**config.mk**
```make
export PLATFORM = asap7
export DESIGN_NAME = adc_audio_conditioner
export DESIGN_NICKNAME = d
export VERILOG_FILES = /design/src/rtl/vdp_audio_pkg.sv /design/src/rtl/adc_dc_blocker.sv /design/src/rtl/adc_audio_conditioner.sv
export SDC_FILE = /design/constraint.sdc
export NUM_CORES = 1
export LEC_CHECK = 0
export ABC_AREA = 1
export BUFFER_PORTS_ARGS = -buffer_cell BUFx4_ASAP7_75t_R
export CORE_ASPECT_RATIO = 0.6
export CORE_MARGIN = 1
export CORE_UTILIZATION = 40
export CORNER = BC
export DETAILED_ROUTE_END_ITERATION = 16
export GPL_TIMING_DRIVEN = 0
export REMOVE_ABC_BUFFERS = 1
export SLEW_MARGIN = 10
export SYNTH_ARGS = -nofsm -noshare
export SYNTH_HDL_FRONTEND = slang
export SYNTH_HIERARCHICAL = 1
export SYNTH_MINIMUM_KEEP_SIZE = 0
export SYNTH_SLANG_ARGS = --single-unit
export TNS_END_PERCENT = 1
```
**constraint.sdc**
```tcl
# times in ps, capacitances in fF
create_clock -name clk -period 300 [get_ports clk]
set_input_delay 45 -clock clk [delete_from_list [all_inputs] [get_ports clk]]
set_output_delay 45 -clock clk [all_outputs]
set_load 1 [all_outputs]
```
**src/rtl/vdp_audio_pkg.sv**
```systemverilog
// Shared definitions for the ADC audio path: state encoding, PCM width and
// the 16-bit saturation helper.
package vdp_audio_pkg;

  localparam int PCM_W = 16;

  typedef enum logic [1:0] {
    AC_IDLE,
    AC_RUN,
    AC_MUTE
  } adc_cond_state_t;

  function automatic logic signed [PCM_W-1:0] sat16(input logic signed [16:0] v);
    if (v > 17'sd32767) begin
      return 16'sh7fff;
    end
    if (v < -17'sd32768) begin
      return 16'sh8000;
    end
    return $signed(v[15:0]);
  endfunction

endpackage

```
**src/rtl/adc_dc_blocker.sv**
```systemverilog
// Stage A: offset-binary to signed 16-bit conversion and first-order IIR DC
// removal, producing one high-passed sample per accepted ADC strobe.
module adc_dc_blocker
  import vdp_audio_pkg::*;
#(
  parameter int DC_SHIFT = 10
) (
  input  logic                    clk,
  input  logic                    reset,
  input  logic                    clear,
  input  logic                    accept,
  input  logic [11:0]             adc_data,
  output logic signed [PCM_W-1:0] hp_data,
  output logic                    hp_v
);

  localparam int ACC_W = PCM_W + DC_SHIFT + 1;

  logic signed [ACC_W-1:0] dc_acc_q, dc_acc_d;
  logic signed [PCM_W-1:0] hp_q, hp_d;
  logic                    hp_v_q, hp_v_d;
  logic signed [PCM_W-1:0] x16;
  logic signed [16:0]      dc;
  logic signed [16:0]      diff;

  always_comb begin
    // Flipping the MSB maps offset-binary mid-scale onto zero.
    x16      = $signed({~adc_data[11], adc_data[10:0], 4'b0000});
    dc       = 17'(dc_acc_q >>> DC_SHIFT);
    diff     = 17'(x16) - dc;
    dc_acc_d = dc_acc_q;
    hp_d     = hp_q;
    hp_v_d   = 1'b0;
    if (clear) begin
      dc_acc_d = '0;
      hp_d     = '0;
    end else if (accept) begin
      hp_d     = sat16(diff);
      hp_v_d   = 1'b1;
      dc_acc_d = dc_acc_q + ACC_W'(x16) - ACC_W'(dc);
    end
  end

  always_ff @(posedge clk or posedge reset) begin
    if (reset) begin
      dc_acc_q <= '0;
      hp_q     <= '0;
      hp_v_q   <= 1'b0;
    end else begin
      dc_acc_q <= dc_acc_d;
      hp_q     <= hp_d;
      hp_v_q   <= hp_v_d;
    end
  end

  assign hp_data = hp_q;
  assign hp_v    = hp_v_q;

endmodule

```
**src/rtl/adc_audio_conditioner.sv**
```systemverilog
// MCP3202 sample conditioner: DC blocker, boxcar decimator and a dropout
// watchdog that mutes the PCM output when the ADC stops strobing.
module adc_audio_conditioner
  import vdp_audio_pkg::*;
#(
  parameter int DECIM_LOG2     = 2,
  parameter int DC_SHIFT       = 10,
  parameter int TIMEOUT_CYCLES = 4096
) (
  input  logic                    clk,
  input  logic                    reset,
  input  logic                    enable,
  input  logic [11:0]             adc_data,
  input  logic                    adc_valid,
  output logic signed [PCM_W-1:0] pcm_out,
  output logic                    pcm_valid,
  output logic                    adc_alive
);

  localparam int SUM_W = PCM_W + DECIM_LOG2;
  localparam int WD_W  = $clog2(TIMEOUT_CYCLES + 1);
  localparam logic [WD_W-1:0] WD_LAST = WD_W'(TIMEOUT_CYCLES - 1);
  localparam logic [WD_W-1:0] WD_SAT  = WD_W'(TIMEOUT_CYCLES);

  adc_cond_state_t         state_q, state_d;
  logic [WD_W-1:0]         wd_q, wd_d;
  logic signed [SUM_W-1:0] acc_q, acc_d;
  logic [DECIM_LOG2-1:0]   count_q, count_d;
  logic signed [PCM_W-1:0] pcm_out_q, pcm_out_d;
  logic                    pcm_valid_q, pcm_valid_d;
  logic                    alive_q, alive_d;

  logic                    accept;
  logic                    blk_clear;
  logic signed [PCM_W-1:0] hp_data;
  logic                    hp_v;
  logic signed [SUM_W-1:0] sum;
  logic signed [PCM_W-1:0] avg;

  assign accept    = adc_valid & enable;
  assign blk_clear = ~enable;

  adc_dc_blocker #(
    .DC_SHIFT (DC_SHIFT)
  ) u_dc_blocker (
    .clk      (clk),
    .reset    (reset),
    .clear    (blk_clear),
    .accept   (accept),
    .adc_data (adc_data),
    .hp_data  (hp_data),
    .hp_v     (hp_v)
  );

  // The group mean of 16-bit samples always fits 16 bits, so plain truncation is safe.
  assign sum = acc_q + SUM_W'(hp_data);
  assign avg = PCM_W'(sum >>> DECIM_LOG2);

  always_comb begin
    state_d     = state_q;
    wd_d        = wd_q;
    acc_d       = acc_q;
    count_d     = count_q;
    pcm_out_d   = pcm_out_q;
    pcm_valid_d = 1'b0;
    if (!enable) begin
      state_d   = AC_IDLE;
      wd_d      = '0;
      acc_d     = '0;
      count_d   = '0;
      pcm_out_d = '0;
    end else begin
      if (hp_v) begin
        if (count_q == '1) begin
          pcm_out_d   = avg;
          pcm_valid_d = 1'b1;
          acc_d       = '0;
          count_d     = '0;
        end else begin
          acc_d   = sum;
          count_d = count_q + 1'b1;
        end
      end
      // An accepted sample always wins over an expiring watchdog.
      if (accept) begin
        state_d = AC_RUN;
        wd_d    = '0;
      end else begin
        case (state_q)
          AC_IDLE: begin
            state_d = AC_RUN;
            wd_d    = '0;
          end
          AC_RUN: begin
            if (wd_q >= WD_LAST) begin
              state_d     = AC_MUTE;
              wd_d        = WD_SAT;
              acc_d       = '0;
              count_d     = '0;
              pcm_out_d   = '0;
              pcm_valid_d = 1'b0;
            end else begin
              wd_d = wd_q + 1'b1;
            end
          end
          AC_MUTE: begin
            state_d = AC_MUTE;
          end
          default: begin
            state_d = AC_IDLE;
          end
        endcase
      end
    end
    alive_d = (state_d == AC_RUN);
  end

  always_ff @(posedge clk or posedge reset) begin
    if (reset) begin
      state_q     <= AC_IDLE;
      wd_q        <= '0;
      acc_q       <= '0;
      count_q     <= '0;
      pcm_out_q   <= '0;
      pcm_valid_q <= 1'b0;
      alive_q     <= 1'b0;
    end else begin
      state_q     <= state_d;
      wd_q        <= wd_d;
      acc_q       <= acc_d;
      count_q     <= count_d;
      pcm_out_q   <= pcm_out_d;
      pcm_valid_q <= pcm_valid_d;
      alive_q     <= alive_d;
    end
  end

  assign pcm_out   = pcm_out_q;
  assign pcm_valid = pcm_valid_q;
  assign adc_alive = alive_q;

endmodule

```
==> results by group, run 1 <==
Outcome
  • Status: complete, no violations

Clocking
  • H-tree depth: 3
  • Total CTS buffers: 9
  • Sink Count: 96
  • Root Buffer: BUFx8
  • Skew-Pair Late Insertion Delay: between 40 and 50 ps
  • Clk buf depth: 2
  • Worst-path clk slew: 15 ps
  • CTS tree: built
  • CTS Hold Bufs: 0

Routing
  • DR pass1 iterations: 3
  • M4 wire len: between 300 and 400 um
  • ANT nets after route: 0
  • DRT M2 WL: 1390 um
  • Max Used Layer: M5
  • Total number of vias: roughly 9600
  • Via-per-instance ratio: roughly 7
  • Iteration-0 DRC Markers: 192
  • Drt drc: 0
  • M3 WL: 1180 um
  • Routed len/inst: 2.11 um
  • Final wirelength: between 2000 and 3000 um

Global routing
  • First-pass GRT wire length: 4480 um
  • Vias in the first global route: 8441
  • Total GRT Usage: 8.54%
  • Total grt overflow: 0
  • Largest net degree at the start of global routing: 32

Timing
  • Slew HR: about two fifths
  • Final hold vios: 0
  • Actual slew at the worst max-slew pin: 192 ps
  • Clk_skew: approximately 3.6 ps
  • Fmax achieved: 3350 MHz
  • Slew Viols, Final: 0
  • Fin crit share: 99.6%
  • Sum Neg Setup Slack: 0 ps
  • Final setup violation count: 0
  • RSZ-0062 raised after global routing: yes
  • Fin crit period: 299 ps
  • Crit path setup slack, layout: 1.31 ps

Run
  • Max Cap Viol: 0

Critical path
  • CP Class: flip-flop to flip-flop
  • WP data arrival: 329 ps
  • Crit start category: flip-flop
  • Reg-to-reg startpoint: u_dc_blocker/dc_acc_q[11]$_DFFE_PP0P_
  • Critical-path maximum fanout: 4
  • Crit. End Element: flip-flop
  • Req. time, crit path: 330 ps
  • CP Launch Point: u_dc_blocker/dc_acc_q[11]$_DFFE_PP0P_

Synth
  • Async SR Flop Fraction: 100%
  • Mapped Cells: 1096
  • Ys Warns: 33
  • Ys flop type: DFFASRHQNx1
  • Yosys cell types: 39
  • Post-synthesis sequential area ratio: between 20% and 30%
  • Synthesized flop and latch total: 96
  • Syn Area/Cell: 0.123 um2
  • Post-Syn Area: around 130 um2

Floorplanning
  • Row count: 52
  • Die Area: 416 um2
  • Ports: 34
  • Die Ht: around 16 um
  • Core area: roughly 330 um2
  • Initial Util: 40.6%
  • Chip Width: 25.7 um

Cells and area
  • Post-layout util: 46.0%
  • Ratio of cells with drive above 1 in the final layout: 27.6%
  • Commonest non-fill, non-tap cell in the layout: INVx1
  • Design area: 152 um2
  • Most frequent cells in the layout: 189 x INVx1, 126 x NAND2x1, 107 x NOR2x1, 96 x DFFASRHQNx1, 96 x TIEHIx1
  • Fin nets: 1319
  • Antenna diodes: 0
  • Area Growth Syn to Fin: 13.4%

Placement
  • PortBufs: 33
  • GPL Wtd Cong: about 0.58
  • Area after DPL: 144 um2
  • Detailed placement HPWL: roughly 2300 um
  • Post-Place Worst Slack: -55.6 ps

Power
  • Maximum vdd drop: about 11 mV
  • Combinational fraction of design power: 80.9%
  • Clock network power share: 7.0%
  • Net Switching: 2.49 mW
  • Internal power: between 2 and 2.5 mW
  • Leak pwr: approximately 89 nW
  • Switch share: 51.6%
  • Pwr dens: 31600 mW/mm2
  • Seq pwr share: roughly an eighth

Worst hold path
  • Hold Path Class: primary input to asynchronous set/reset pin
-- layer usage --
layer	track usage (%)	vias up
M3	13.5	462
M4	3.22	38
M5	1.06	0
M6	0	0
M2	24.4	5477
M1	-	3660
M7	0	-
-- flip-flops by register name (all words and copies together) (netlist names), 2 cells and up --
signal                 count
acc_q                     18
count_q                    2
pcm_out                   16
u_dc_blocker/dc_acc_q     27
u_dc_blocker/hp_data      16
wd_q                      13
-- final cells by class --
type | instances | area, um2
Multi-Input combinational cell | 773 | 87.5
Sequential cell | 96 | 36.4
Clock inverter | 5 | 0.394
Fill cell | 1750 | 179
Clock buffer | 11 | 1.72
Timing Repair Buffer | 95 | 9.83
Tap cell | 104 | 3.03
Tie cell | 96 | 4.20
Inverter | 208 | 9.46
-- logic make-up (layout without fill, tap and decap cells) --
family,Yosys count,count (layout),share of synthesized area (%)
adders and majority gates,35,35,4.72
AOI/OAI and AO/OA,270,270,22.6
buffers and inverters,225,319,8.14
other,2,96,0.0651
xor gates and xnor gates,89,89,10.6
DFF,96,96,27.1
and+or+nand+nor,379,379,26.8
-- synth_stat cells (2+ instances only) --
cell	number	area [um2]
INVx1	202	8.84
NAND2x1	128	11.2
NOR2x1	111	9.71
DFFASRHQNx1	96	36.4
OAI21x1	88	10.3
AND2x2	77	6.74
AOI21x1	73	8.51
XOR2x2	61	9.78
AO21x1	58	5.07
XNOR2x2	27	4.33
FAx1	24	4.90
AND3x1	16	1.40
AO32x1	16	1.87
NAND2x2	15	2.19
OAI22x1	13	1.90
NAND3x1	12	1.92
BUFx2	11	0.802
MAJx2	11	1.44
OA21x2	10	1.02
AO22x1	8	1.05
OR2x2	6	0.525
INVx2	5	0.292
NOR2x2	4	0.583
BUFx6f	3	0.437
NOR3x1	3	0.481
AOI221x1	2	0.408
BUFx3	2	0.175
NAND3x2	2	0.583
TIEHIx1	2	0.0875
-- worst max-delay path: stages, from the launching register on --
cell         delay, ps
DFFASRHQNx1         53
BUFx3               22
FAx1                36
BUFx3               19
XNOR2x2             24
INVx1               12
AND2x2              20
AND2x2              16
AO21x1              16
AOI21x1             20
OAI21x1             15
AND2x2              20
OAI21x1              8
-- per-stage QoR --
| step | total power, mW | instances | hold slack, ps |
|---|---|---|---|
| floorplan | 3.70 | 1173 | 37.9 |
| global placement | 4.03 | 1310 | 38.8 |
| detailed placement | 4.05 | 1314 | 39.2 |
| CTS | 4.51 | 1352 | 19.7 |
| global route | 5.01 | 1388 | 20.0 |
| finish | 4.82 | 1388 | 20.7 |
-- power groups by stage --
stage / Combinational, mW / Sequential, mW / Clock, mW
global route: 4.06 / 0.588 / 0.361
CTS: 3.58 / 0.585 / 0.346
floorplan: 3.09 / 0.610 / 0
finish: 3.90 / 0.581 / 0.340
detailed placement: 3.42 / 0.634 / 0
global placement: 3.39 / 0.634 / 0
-- final timing paths --
path	end	slack, ps	cells after the start
worst max-delay path	u_dc_blocker/dc_acc_q[23]$_DFFE_PP0P_	1	12
max in group asynchronous	u_dc_blocker/dc_acc_q[16]$_DFFE_PP0P_	207	4
worst min register to register	u_dc_blocker/dc_acc_q[4]$_DFFE_PP0P_	40	1
worst min-delay path	u_dc_blocker/dc_acc_q[4]$_DFFE_PP0P_	21	2
worst max register to register	u_dc_blocker/dc_acc_q[23]$_DFFE_PP0P_	1	12
min in group clk	wd_q[12]$_DFFE_PP0P_	24	2
-- what timing repair did --
item / CTS / global route
setup buffers: 22 / 35
gates resized for setup: 8 / 12
pin swaps: 19 / 31
endpoints found under the hold margin: 0 / 0
endpoints found under the setup margin: 31 / 24
gates cloned: 0 / 1
Power figures use the tool's default switching activity.
==> inputs of run 2 (changes only) <==
--- a/config.mk
+++ b/config.mk
@@ -17,7 +17,5 @@
 export SLEW_MARGIN = 10
 export SYNTH_ARGS = -nofsm -noshare
 export SYNTH_HDL_FRONTEND = slang
-export SYNTH_HIERARCHICAL = 1
-export SYNTH_MINIMUM_KEEP_SIZE = 0
 export SYNTH_SLANG_ARGS = --single-unit
 export TNS_END_PERCENT = 1
==> run 2 against run 1 <==
Against the previous run: flip-flop and latch count unchanged; non-clock buffer count shrank 15; final cell count down 8.8%; register-to-register slack improved by 5 ps; wire length decreased by 8.0%; synthesized cell count fell by 8.9%; clock power up 14%; die area decreased by 5.2%; via count decreased by 7.8%; sequential share of layout area up 1.6 points; first-iteration DRC count decreased by 20%; sequential power increased by 3%; critical path type is now primary input to flip-flop; critical endpoint is now u_dc_blocker.dc_acc_q[22]$_DFFE_PP0P_; largest power group unchanged.
==> results by group, run 2 <==
Outcome
  • Status: complete, no violations

Cells and area
  • Fin nets: 1202 (-8.9%)
  • Largest reg by FF count: u_dc_blocker.dc_acc_q
  • Area Growth Syn to Fin: 12.7%
  • Regs by FF count: u_dc_blocker.dc_acc_q: 27 flops, acc_q: 18 flops
  • Post-route non-filler standard cell count: 1266 (-8.8%)
  • Ratio of cells with drive above 1 in the final layout: 28.6% (+0.91 points)
  • Most frequent cells in the layout: 145 x INVx1, 108 x NOR2x1, 96 x DFFASRHQNx1, 96 x TIEHIx1, 77 x OAI21x1
  • Max reg flops: 27 (unchanged)
  • Commonest non-fill, non-tap cell in the layout: INVx1
  • Post-layout util: 46.1% (+0.086 points)
  • Antenna diodes: 0 (unchanged)
  • Design area: 143 um2 (-6.3%)

Critical path
  • CP Launch Point: adc_data[11]
  • CP Class: primary input to flip-flop
  • Req. time, crit path: 328 ps (-2 ps)
  • Flop2flop setup slack: 6 ps (+5 ps)
  • WP data arrival: 325 ps (-4 ps)
  • Critical-path maximum fanout: 10 (+6)
  • Crit. End Element: flip-flop
  • Reg-to-reg startpoint: u_dc_blocker.dc_acc_q[21]$_DFFE_PP0P_
  • FF-to-FF path depth: 11 (-1)
  • Reg2Reg Capture Point: u_dc_blocker.dc_acc_q[22]$_DFFE_PP0P_
  • Crit start category: primary input

Placement
  • GPL Wtd Cong: 0.572 (-0.93%)
  • PortBufs: 33 (unchanged)
  • Area after DPL: 136 um2 (-5.9%)
  • Detailed placement HPWL: 2120 um (-9.2%)
  • Placed insts: 1206 (-8.2%)
  • Post-Place Worst Slack: -84.8 ps (-29.2 ps)

Synth
  • Cell taking the most area after synthesis: DFFASRHQNx1
  • Compound-Gate Fraction of Synth Area: 22.9% (+0.26 points)
  • Xor/xnor share of the synthesized area: 11.5% (+0.92 points)
  • Most common cell in the netlist: INVx1
  • Mapped Cells: 999 (-8.9%)
  • Synth top cells by count: 161 x INVx1, 109 x NOR2x1, 96 x DFFASRHQNx1
  • Adder-cell area share of the yosys netlist: 4.54% (-0.17 points)
  • Post-synthesis simple-gate area fraction: 24.9% (-1.9 points)
  • Synthesized flop and latch total: 96 (unchanged)
  • Yosys top cell area share: 28.7% (+1.6 points)
  • Top cells by area, synth: DFFASRHQNx1 29%, XOR2x2 8.1%, NOR2x1 7.5%
  • Largest family of logic cells by synthesized area: simple AND/OR/NAND/NOR gates
  • Yosys cell types: 37 (-5.1%)
  • Async SR Flop Fraction: 100% (unchanged)
  • Post-synthesis sequential area ratio: 28.7% (+1.6 points)
  • Syn Area/Cell: 0.127 um2 (+3.4%)
  • Ys Warns: 1 (-97%)
  • Post-Syn Area: 127 um2 (-5.7%)
  • Ys flop type: DFFASRHQNx1

Floorplanning
  • Die Ht: 15.8 um (-2.5%)
  • Initial Util: 40.9% (+0.33 points)
  • Ports: 34 (unchanged)
  • Row count: 50 (-3.8%)
  • Die Area: 394 um2 (-5.2%)
  • Chip Width: 25.0 um (-2.7%)
  • Core area: 310 um2 (-6.5%)

Routing
  • Routed len/inst: 2.13 um (+0.88%)
  • ANT nets after route: 0 (unchanged)
  • Drt drc: 0 (unchanged)
  • Via-per-instance ratio: 7.02 (+1.1%)
  • Final wirelength: 2700 um (-8.0%)
  • DR pass1 iterations: 3 (unchanged)
  • Total number of vias: 8889 (-7.8%)
  • Iteration-0 DRC Markers: 153 (-20%)

Worst hold path
  • Hold Path Class: primary input to asynchronous set/reset pin

Power
  • Maximum vdd drop: 8.07 mV (-28%)
  • Pwr dens: 28200 mW/mm2 (-11%)
  • Leak pwr: 81.4 nW (-9.0%)
  • Total Power: 4.03 mW (-16%)

Global routing
  • Total grt overflow: 0 (unchanged)
  • Vias in the first global route: 7724 (-8.5%)
  • Largest net degree at the start of global routing: 52 (+63%)
  • First-pass GRT wire length: 4180 um (-6.8%)
  • Total GRT Usage: 8.57% (+0.028 points)

Clocking
  • Worst-path clk slew: 15 ps (about the same)
  • Root Buffer: BUFx8
  • Clk buf depth: 2 (unchanged)
  • Sink Count: 96 (unchanged)
  • H-tree depth: 3 (unchanged)
  • CTS tree: built
  • Total CTS buffers: 9 (unchanged)
  • Skew-Pair Late Insertion Delay: 45 ps (about the same)

Timing
  • Sum Neg Setup Slack: 0 ps (unchanged)
  • Final hold vios: 0 (unchanged)
  • RSZ-0062 raised after global routing: yes
  • WHS: 23.7 ps (+2.92 ps)
  • Fmax achieved: 3360 MHz (+0.50%)
  • Final setup violation count: 0 (unchanged)
  • Actual slew at the worst max-slew pin: 171 ps (-21.6 ps)
  • Fin crit period: 297 ps (-1.49 ps)
  • Clk_skew: 3.32 ps (-0.297 ps)
  • Slew Viols, Final: 0 (unchanged)
  • Fin crit share: 99.1% (-0.50 points)
  • Crit path setup slack, layout: 2.80 ps (+1.49 ps)
  • Slew HR: 46.6% (+6.7 points)

Run
  • Max Cap Viol: 0 (unchanged)
run 2: cell families (layout without fill, tap and decap cells):
group / after synthesis / count (layout)
simple gates: 336 / 336
compound gates: 257 / 257
other cells: 1 / 96
fa+ha+maj: 30 / 30
flops: 96 / 96
xor+xnor: 91 / 91
buf+inv: 188 / 260
run 2: layout make-up:
class	instances	area, um2
inverters	164	7.46
clock buffers	12	2.16
fillers	1679	167
well taps	100	2.92
tie cells	96	4.20
clock inverters	4	0.394
flip-flops and latches	96	36.4
multi-input cells	714	81.2
repair buffers	80	8.18
run 2: report_power, final:
group | internal, mW | leakage [nW] | switching, mW
logic | 1.35 | 69.1 | 1.69
clock network | 0.198 | 2.21 | 0.191
registers | 0.485 | 10.1 | 0.112
total | 2.03 | 81.4 | 2.00
run 2: what timing repair did:
item	4_1_cts	5_1_grt
gates resized for setup	8	12
hold buffers	0	0
hold endpoints to repair	0	0
pin swaps	12	18
cloned	0	0
endpoints found under the setup margin	41	35
setup buffers	15	29
run 2: how the worst max path moves through the flow:
stage | end | slack, ps | cells past startpoint
finish | u_dc_blocker.dc_acc_q[22]$_DFFE_PP0P_ | 3 | 12
global route | u_dc_blocker.dc_acc_q[21]$_DFFE_PP0P_ | -4 | 13
CTS | u_dc_blocker.dc_acc_q[25]$_DFFE_PP0P_ | -4 | 12
detailed placement | u_dc_blocker.dc_acc_q[22]$_DFFE_PP0P_ | -85 | 11
global placement | pcm_out[15]$_DFF_PP0_ | -138 | 7
floorplan | pcm_out[12]$_DFF_PP0_ | -47 | 9
run 2: layer usage:
| metal | wire length (um) | up-vias | GRT usage (%) |
|---|---|---|---|
| M1 | - | 3353 | - |
| M2 | 1300 | 5068 | 25.1 |
| M3 | 1060 | 436 | 13.1 |
| M4 | 307 | 32 | 3.07 |
| M5 | 36 | 0 | 1.20 |
| M6 | 0 | 0 | 0 |
| M7 | 0 | - | 0 |
run 2: worst max-delay path, stage by stage:
cell and delay, ps:
BUFx4 21, INVx2 31, FAx1 62, XOR2x2 35, AND2x2 20, INVx1 7, OA21x2 18, OAI21x1 8
AO21x1 22, OR2x2 21, AND2x2 16, OAI22x1 8
==> inputs of run 3 (changes only) <==
--- a/config.mk
+++ b/config.mk
@@ -12,7 +12,6 @@
 export CORE_UTILIZATION = 40
 export CORNER = BC
 export DETAILED_ROUTE_END_ITERATION = 16
-export GPL_TIMING_DRIVEN = 0
 export REMOVE_ABC_BUFFERS = 1
 export SLEW_MARGIN = 10
 export SYNTH_ARGS = -nofsm -noshare
==> constraint.sdc (replaced) <==
# times in ps, capacitances in fF
create_clock -name clk -period 310 [get_ports clk]
set_input_delay 62 -clock clk [delete_from_list [all_inputs] [get_ports clk]]
set_output_delay 62 -clock clk [all_outputs]
set_load 1 [all_outputs]
==> run 3 against run 2 <==
Against the previous run: first-iteration DRC count is 5.9% higher; clock skew is 0.60 ps higher; combinational power is 3% higher; wire length is 0.26% lower; register-to-register slack hardly changed; core utilization is 0.74 points higher; clock-buffer cell count is 2 lower; sequential share of layout area is 0.40 points lower; flip-flop and latch count stayed put; final cell count is 3.0% higher; worst hold slack better by 15 ps; non-clock buffer count is 38 higher; largest cell class unchanged.
==> results by group, run 3 (synthesis results as in run 2) <==
Power
  • Clock network power share: 8.3% (-1.4 points)
  • Pwr dens: 27800 mW/mm2 (-1.5%)
  • Net Switching: 1.96 mW (-1.7%)
  • Switch share: 48.7% (-0.89 points)
  • Combinational fraction of design power: 77.3% (+1.8 points)
  • Internal power: 2.07 mW (+1.9%)
  • Total Power: 4.03 mW (about the same)
  • Leak pwr: 82.7 nW (+1.6%)
  • Seq pwr share: 14.3% (-0.5 points)
  • Maximum vdd drop: 8.01 mV (-0.76%)

Timing
  • Sum Neg Setup Slack: 0 ps (unchanged)
  • Fin crit period: 303 ps
  • Actual slew at the worst max-slew pin: 124 ps (-46.6 ps)
  • Fin crit share: between 90% and 100%
  • Clk_skew: 3.92 ps (+0.598 ps)
  • Final hold vios: 0 (unchanged)
  • Final setup violation count: 0 (unchanged)
  • Slew Viols, Final: 0 (unchanged)
  • WHS: 38.4 ps (+14.7 ps)
  • Fmax achieved: between 3000 and 4000 MHz
  • Slew HR: 61.2% (+15 points)
  • Crit path setup slack, layout: 7.03 ps (+4.23 ps)
  • RSZ-0062 raised after global routing: no

Worst hold path
  • Hold path start: pcm_out[2]$_DFF_PP0_
  • Hold path endpoint: pcm_out[2]$_DFF_PP0_
  • Hold Path Class: flip-flop to flip-flop
  • Min-Delay Path Depth: 1

Cells and area
  • Area Growth Syn to Fin: 14.5%
  • Post-layout util: 46.8% (+0.74 points)
  • Layout fillers: 1633 (-2.7%)
  • Regs by FF count: u_dc_blocker.dc_acc_q: 27 flops, acc_q: 18 flops
  • Most frequent cells in the layout: 160 x INVx1, 109 x NOR2x1, 96 x DFFASRHQNx1, 96 x TIEHIx1
  • Post-route non-filler standard cell count: 1304 (+3.0%)
  • Design area: 145 um2 (+1.6%)
  • Largest reg by FF count: u_dc_blocker.dc_acc_q
  • Ratio of cells with drive above 1 in the final layout: 29.2% (+0.59 points)
  • Antenna diodes: 0 (unchanged)
  • Max reg flops: 27 (unchanged)
  • Commonest non-fill, non-tap cell in the layout: INVx1
  • Fin nets: 1240 (+3.2%)

Floorplanning
  • Die Ht: 15.8 um (unchanged)
  • Die Area: 394 um2 (unchanged)
  • Initial Util: 40.9% (unchanged)
  • Core area: 310 um2 (unchanged)
  • Chip Width: 25.0 um (unchanged)
  • Row count: 50 (unchanged)
  • Ports: 34 (unchanged)

Critical path
  • FF-to-FF path depth: 11 (unchanged)
  • Max stage delay cell, worst path: FAx1
  • CP Class: flip-flop to flip-flop
  • Flop2flop setup slack: 7 ps (about the same)
  • Critical-path maximum fanout: 3 (-7)
  • Reg-to-reg startpoint: u_dc_blocker.dc_acc_q[21]$_DFFE_PP0P_
  • Crit start category: flip-flop
  • Worst Path Buf+Inv: 2 (-1)
  • Req. time, crit path: 343 ps (+16 ps)
  • Crit. End Element: flip-flop
  • Reg2Reg Capture Point: u_dc_blocker.dc_acc_q[25]$_DFFE_PP0P_
  • CP Cell Sequence: INVx1 > FAx1 > XNOR2x2 > INVx1 > AND2x2 > AO21x1 > AO21x1 > AOI21x1 > OAI21x1 > AND2x2 > OAI21x1
  • CP delay by family, top: compound AO/OA/AOI/OAI gates
  • WP data arrival: 336 ps (+11 ps)
  • Slowest stage delay, CP: 69 ps (+7 ps)

Clocking
  • Clk buf depth: 2 (unchanged)
  • Root Buffer: BUFx8
  • Post_cts resized: 0 (-8)
  • Post-CTS setup buffers: 0 (-15)
  • Worst-path clk slew: 16 ps (about the same)
  • H-tree depth: 3 (unchanged)
  • Skew-Pair Late Insertion Delay: 46 ps (about the same)
  • Total CTS buffers: 9 (unchanged)
  • CTS tree: built
  • Sink Count: 96 (unchanged)
  • CTS Hold Bufs: 0 (unchanged)

Run
  • Max Cap Viol: 0 (unchanged)

Routing
  • Drt drc: 0 (unchanged)
  • DR pass1 iterations: 2 (-1)
  • DRT M2 WL: 1320 um (+1.7%)
  • Total number of vias: 9033 (+1.6%)
  • Iteration-0 DRC Markers: 162 (+5.9%)
  • M4 wire len: 260 um (-15%)
  • Final wirelength: 2690 um (-0.26%)
  • ANT nets after route: 0 (unchanged)
  • Routed len/inst: 2.06 um (-3.2%)
  • Via-per-instance ratio: 6.93 (-1.3%)
  • M3 WL: 1080 um (+1.8%)

Placement
  • PortBufs: 33 (unchanged)
  • Placed insts: 1288 (+6.8%)
  • GPL Wtd Cong: 0.578 (+1.1%)
  • Area after DPL: 143 um2 (+5.2%)
  • Post-Place Worst Slack: -8.39 ps (+76.4 ps)
  • Detailed placement HPWL: 2170 um (+2.5%)

Global routing
  • Total grt overflow: 0 (unchanged)
  • First-pass GRT wire length: 4230 um (+1.2%)
  • Vias in the first global route: 7971 (+3.2%)
  • Total GRT Usage: 8.63% (+0.054 points)
  • Largest net degree at the start of global routing: 39 (-25%)

Outcome
  • Status: complete, no violations
[run 3: changes by cell type in the layout (fill, tap and decap cells not counted), sizes merged]
cell / before / now
BUF: 92 / 128
INV: 168 / 170
[run 3: per-layer routing]
metal	up-vias	share of wire, %	global-route usage, %
M4	38	9.7	2.60
M1	3431	-	-
M6	0	0	0
M2	5100	49	25.1
M7	-	0	0
M3	464	40	13.7
M5	0	1.3	1.28
[run 3: layout make-up]
cell class	count	area [um2]	share of cell area, %
clock buffers	10	1.65	1.14
flip-flops and latches	96	36.4	25.1
repair buffers	118	11.3	7.76
tie cells	96	4.20	2.89
inverters	164	7.23	4.98
clock inverters	6	0.539	0.372
well taps	100	2.92	2.01
multi-input cells	714	80.9	55.8
[run 3: power groups by stage]
| stage | clock, mW | sequential (mW) | combinational [mW] |
|---|---|---|---|
| floorplan | 0 | 0.610 | 2.46 |
| global placement | 0 | 0.587 | 3.09 |
| detailed placement | 0 | 0.588 | 3.10 |
| CTS | 0.344 | 0.579 | 3.11 |
| global route | 0.357 | 0.587 | 3.25 |
| finish | 0.336 | 0.579 | 3.12 |
[run 3: worst max-delay path by stage]
stage                                                from                                    end  slack, ps  cells after the start
global route        u_dc_blocker.dc_acc_q[21]$_DFFE_PP0P_  u_dc_blocker.dc_acc_q[25]$_DFFE_PP0P_        0.8                     11
CTS                 u_dc_blocker.dc_acc_q[21]$_DFFE_PP0P_  u_dc_blocker.dc_acc_q[25]$_DFFE_PP0P_         11                     11
detailed placement                            adc_data[7]  u_dc_blocker.dc_acc_q[25]$_DFFE_PP0P_         -8                     12
finish              u_dc_blocker.dc_acc_q[21]$_DFFE_PP0P_  u_dc_blocker.dc_acc_q[25]$_DFFE_PP0P_          7                     11
floorplan                                          enable                  pcm_out[12]$_DFF_PP0_        -38                      6
global placement                              adc_data[2]  u_dc_blocker.dc_acc_q[25]$_DFFE_PP0P_         -5                     13
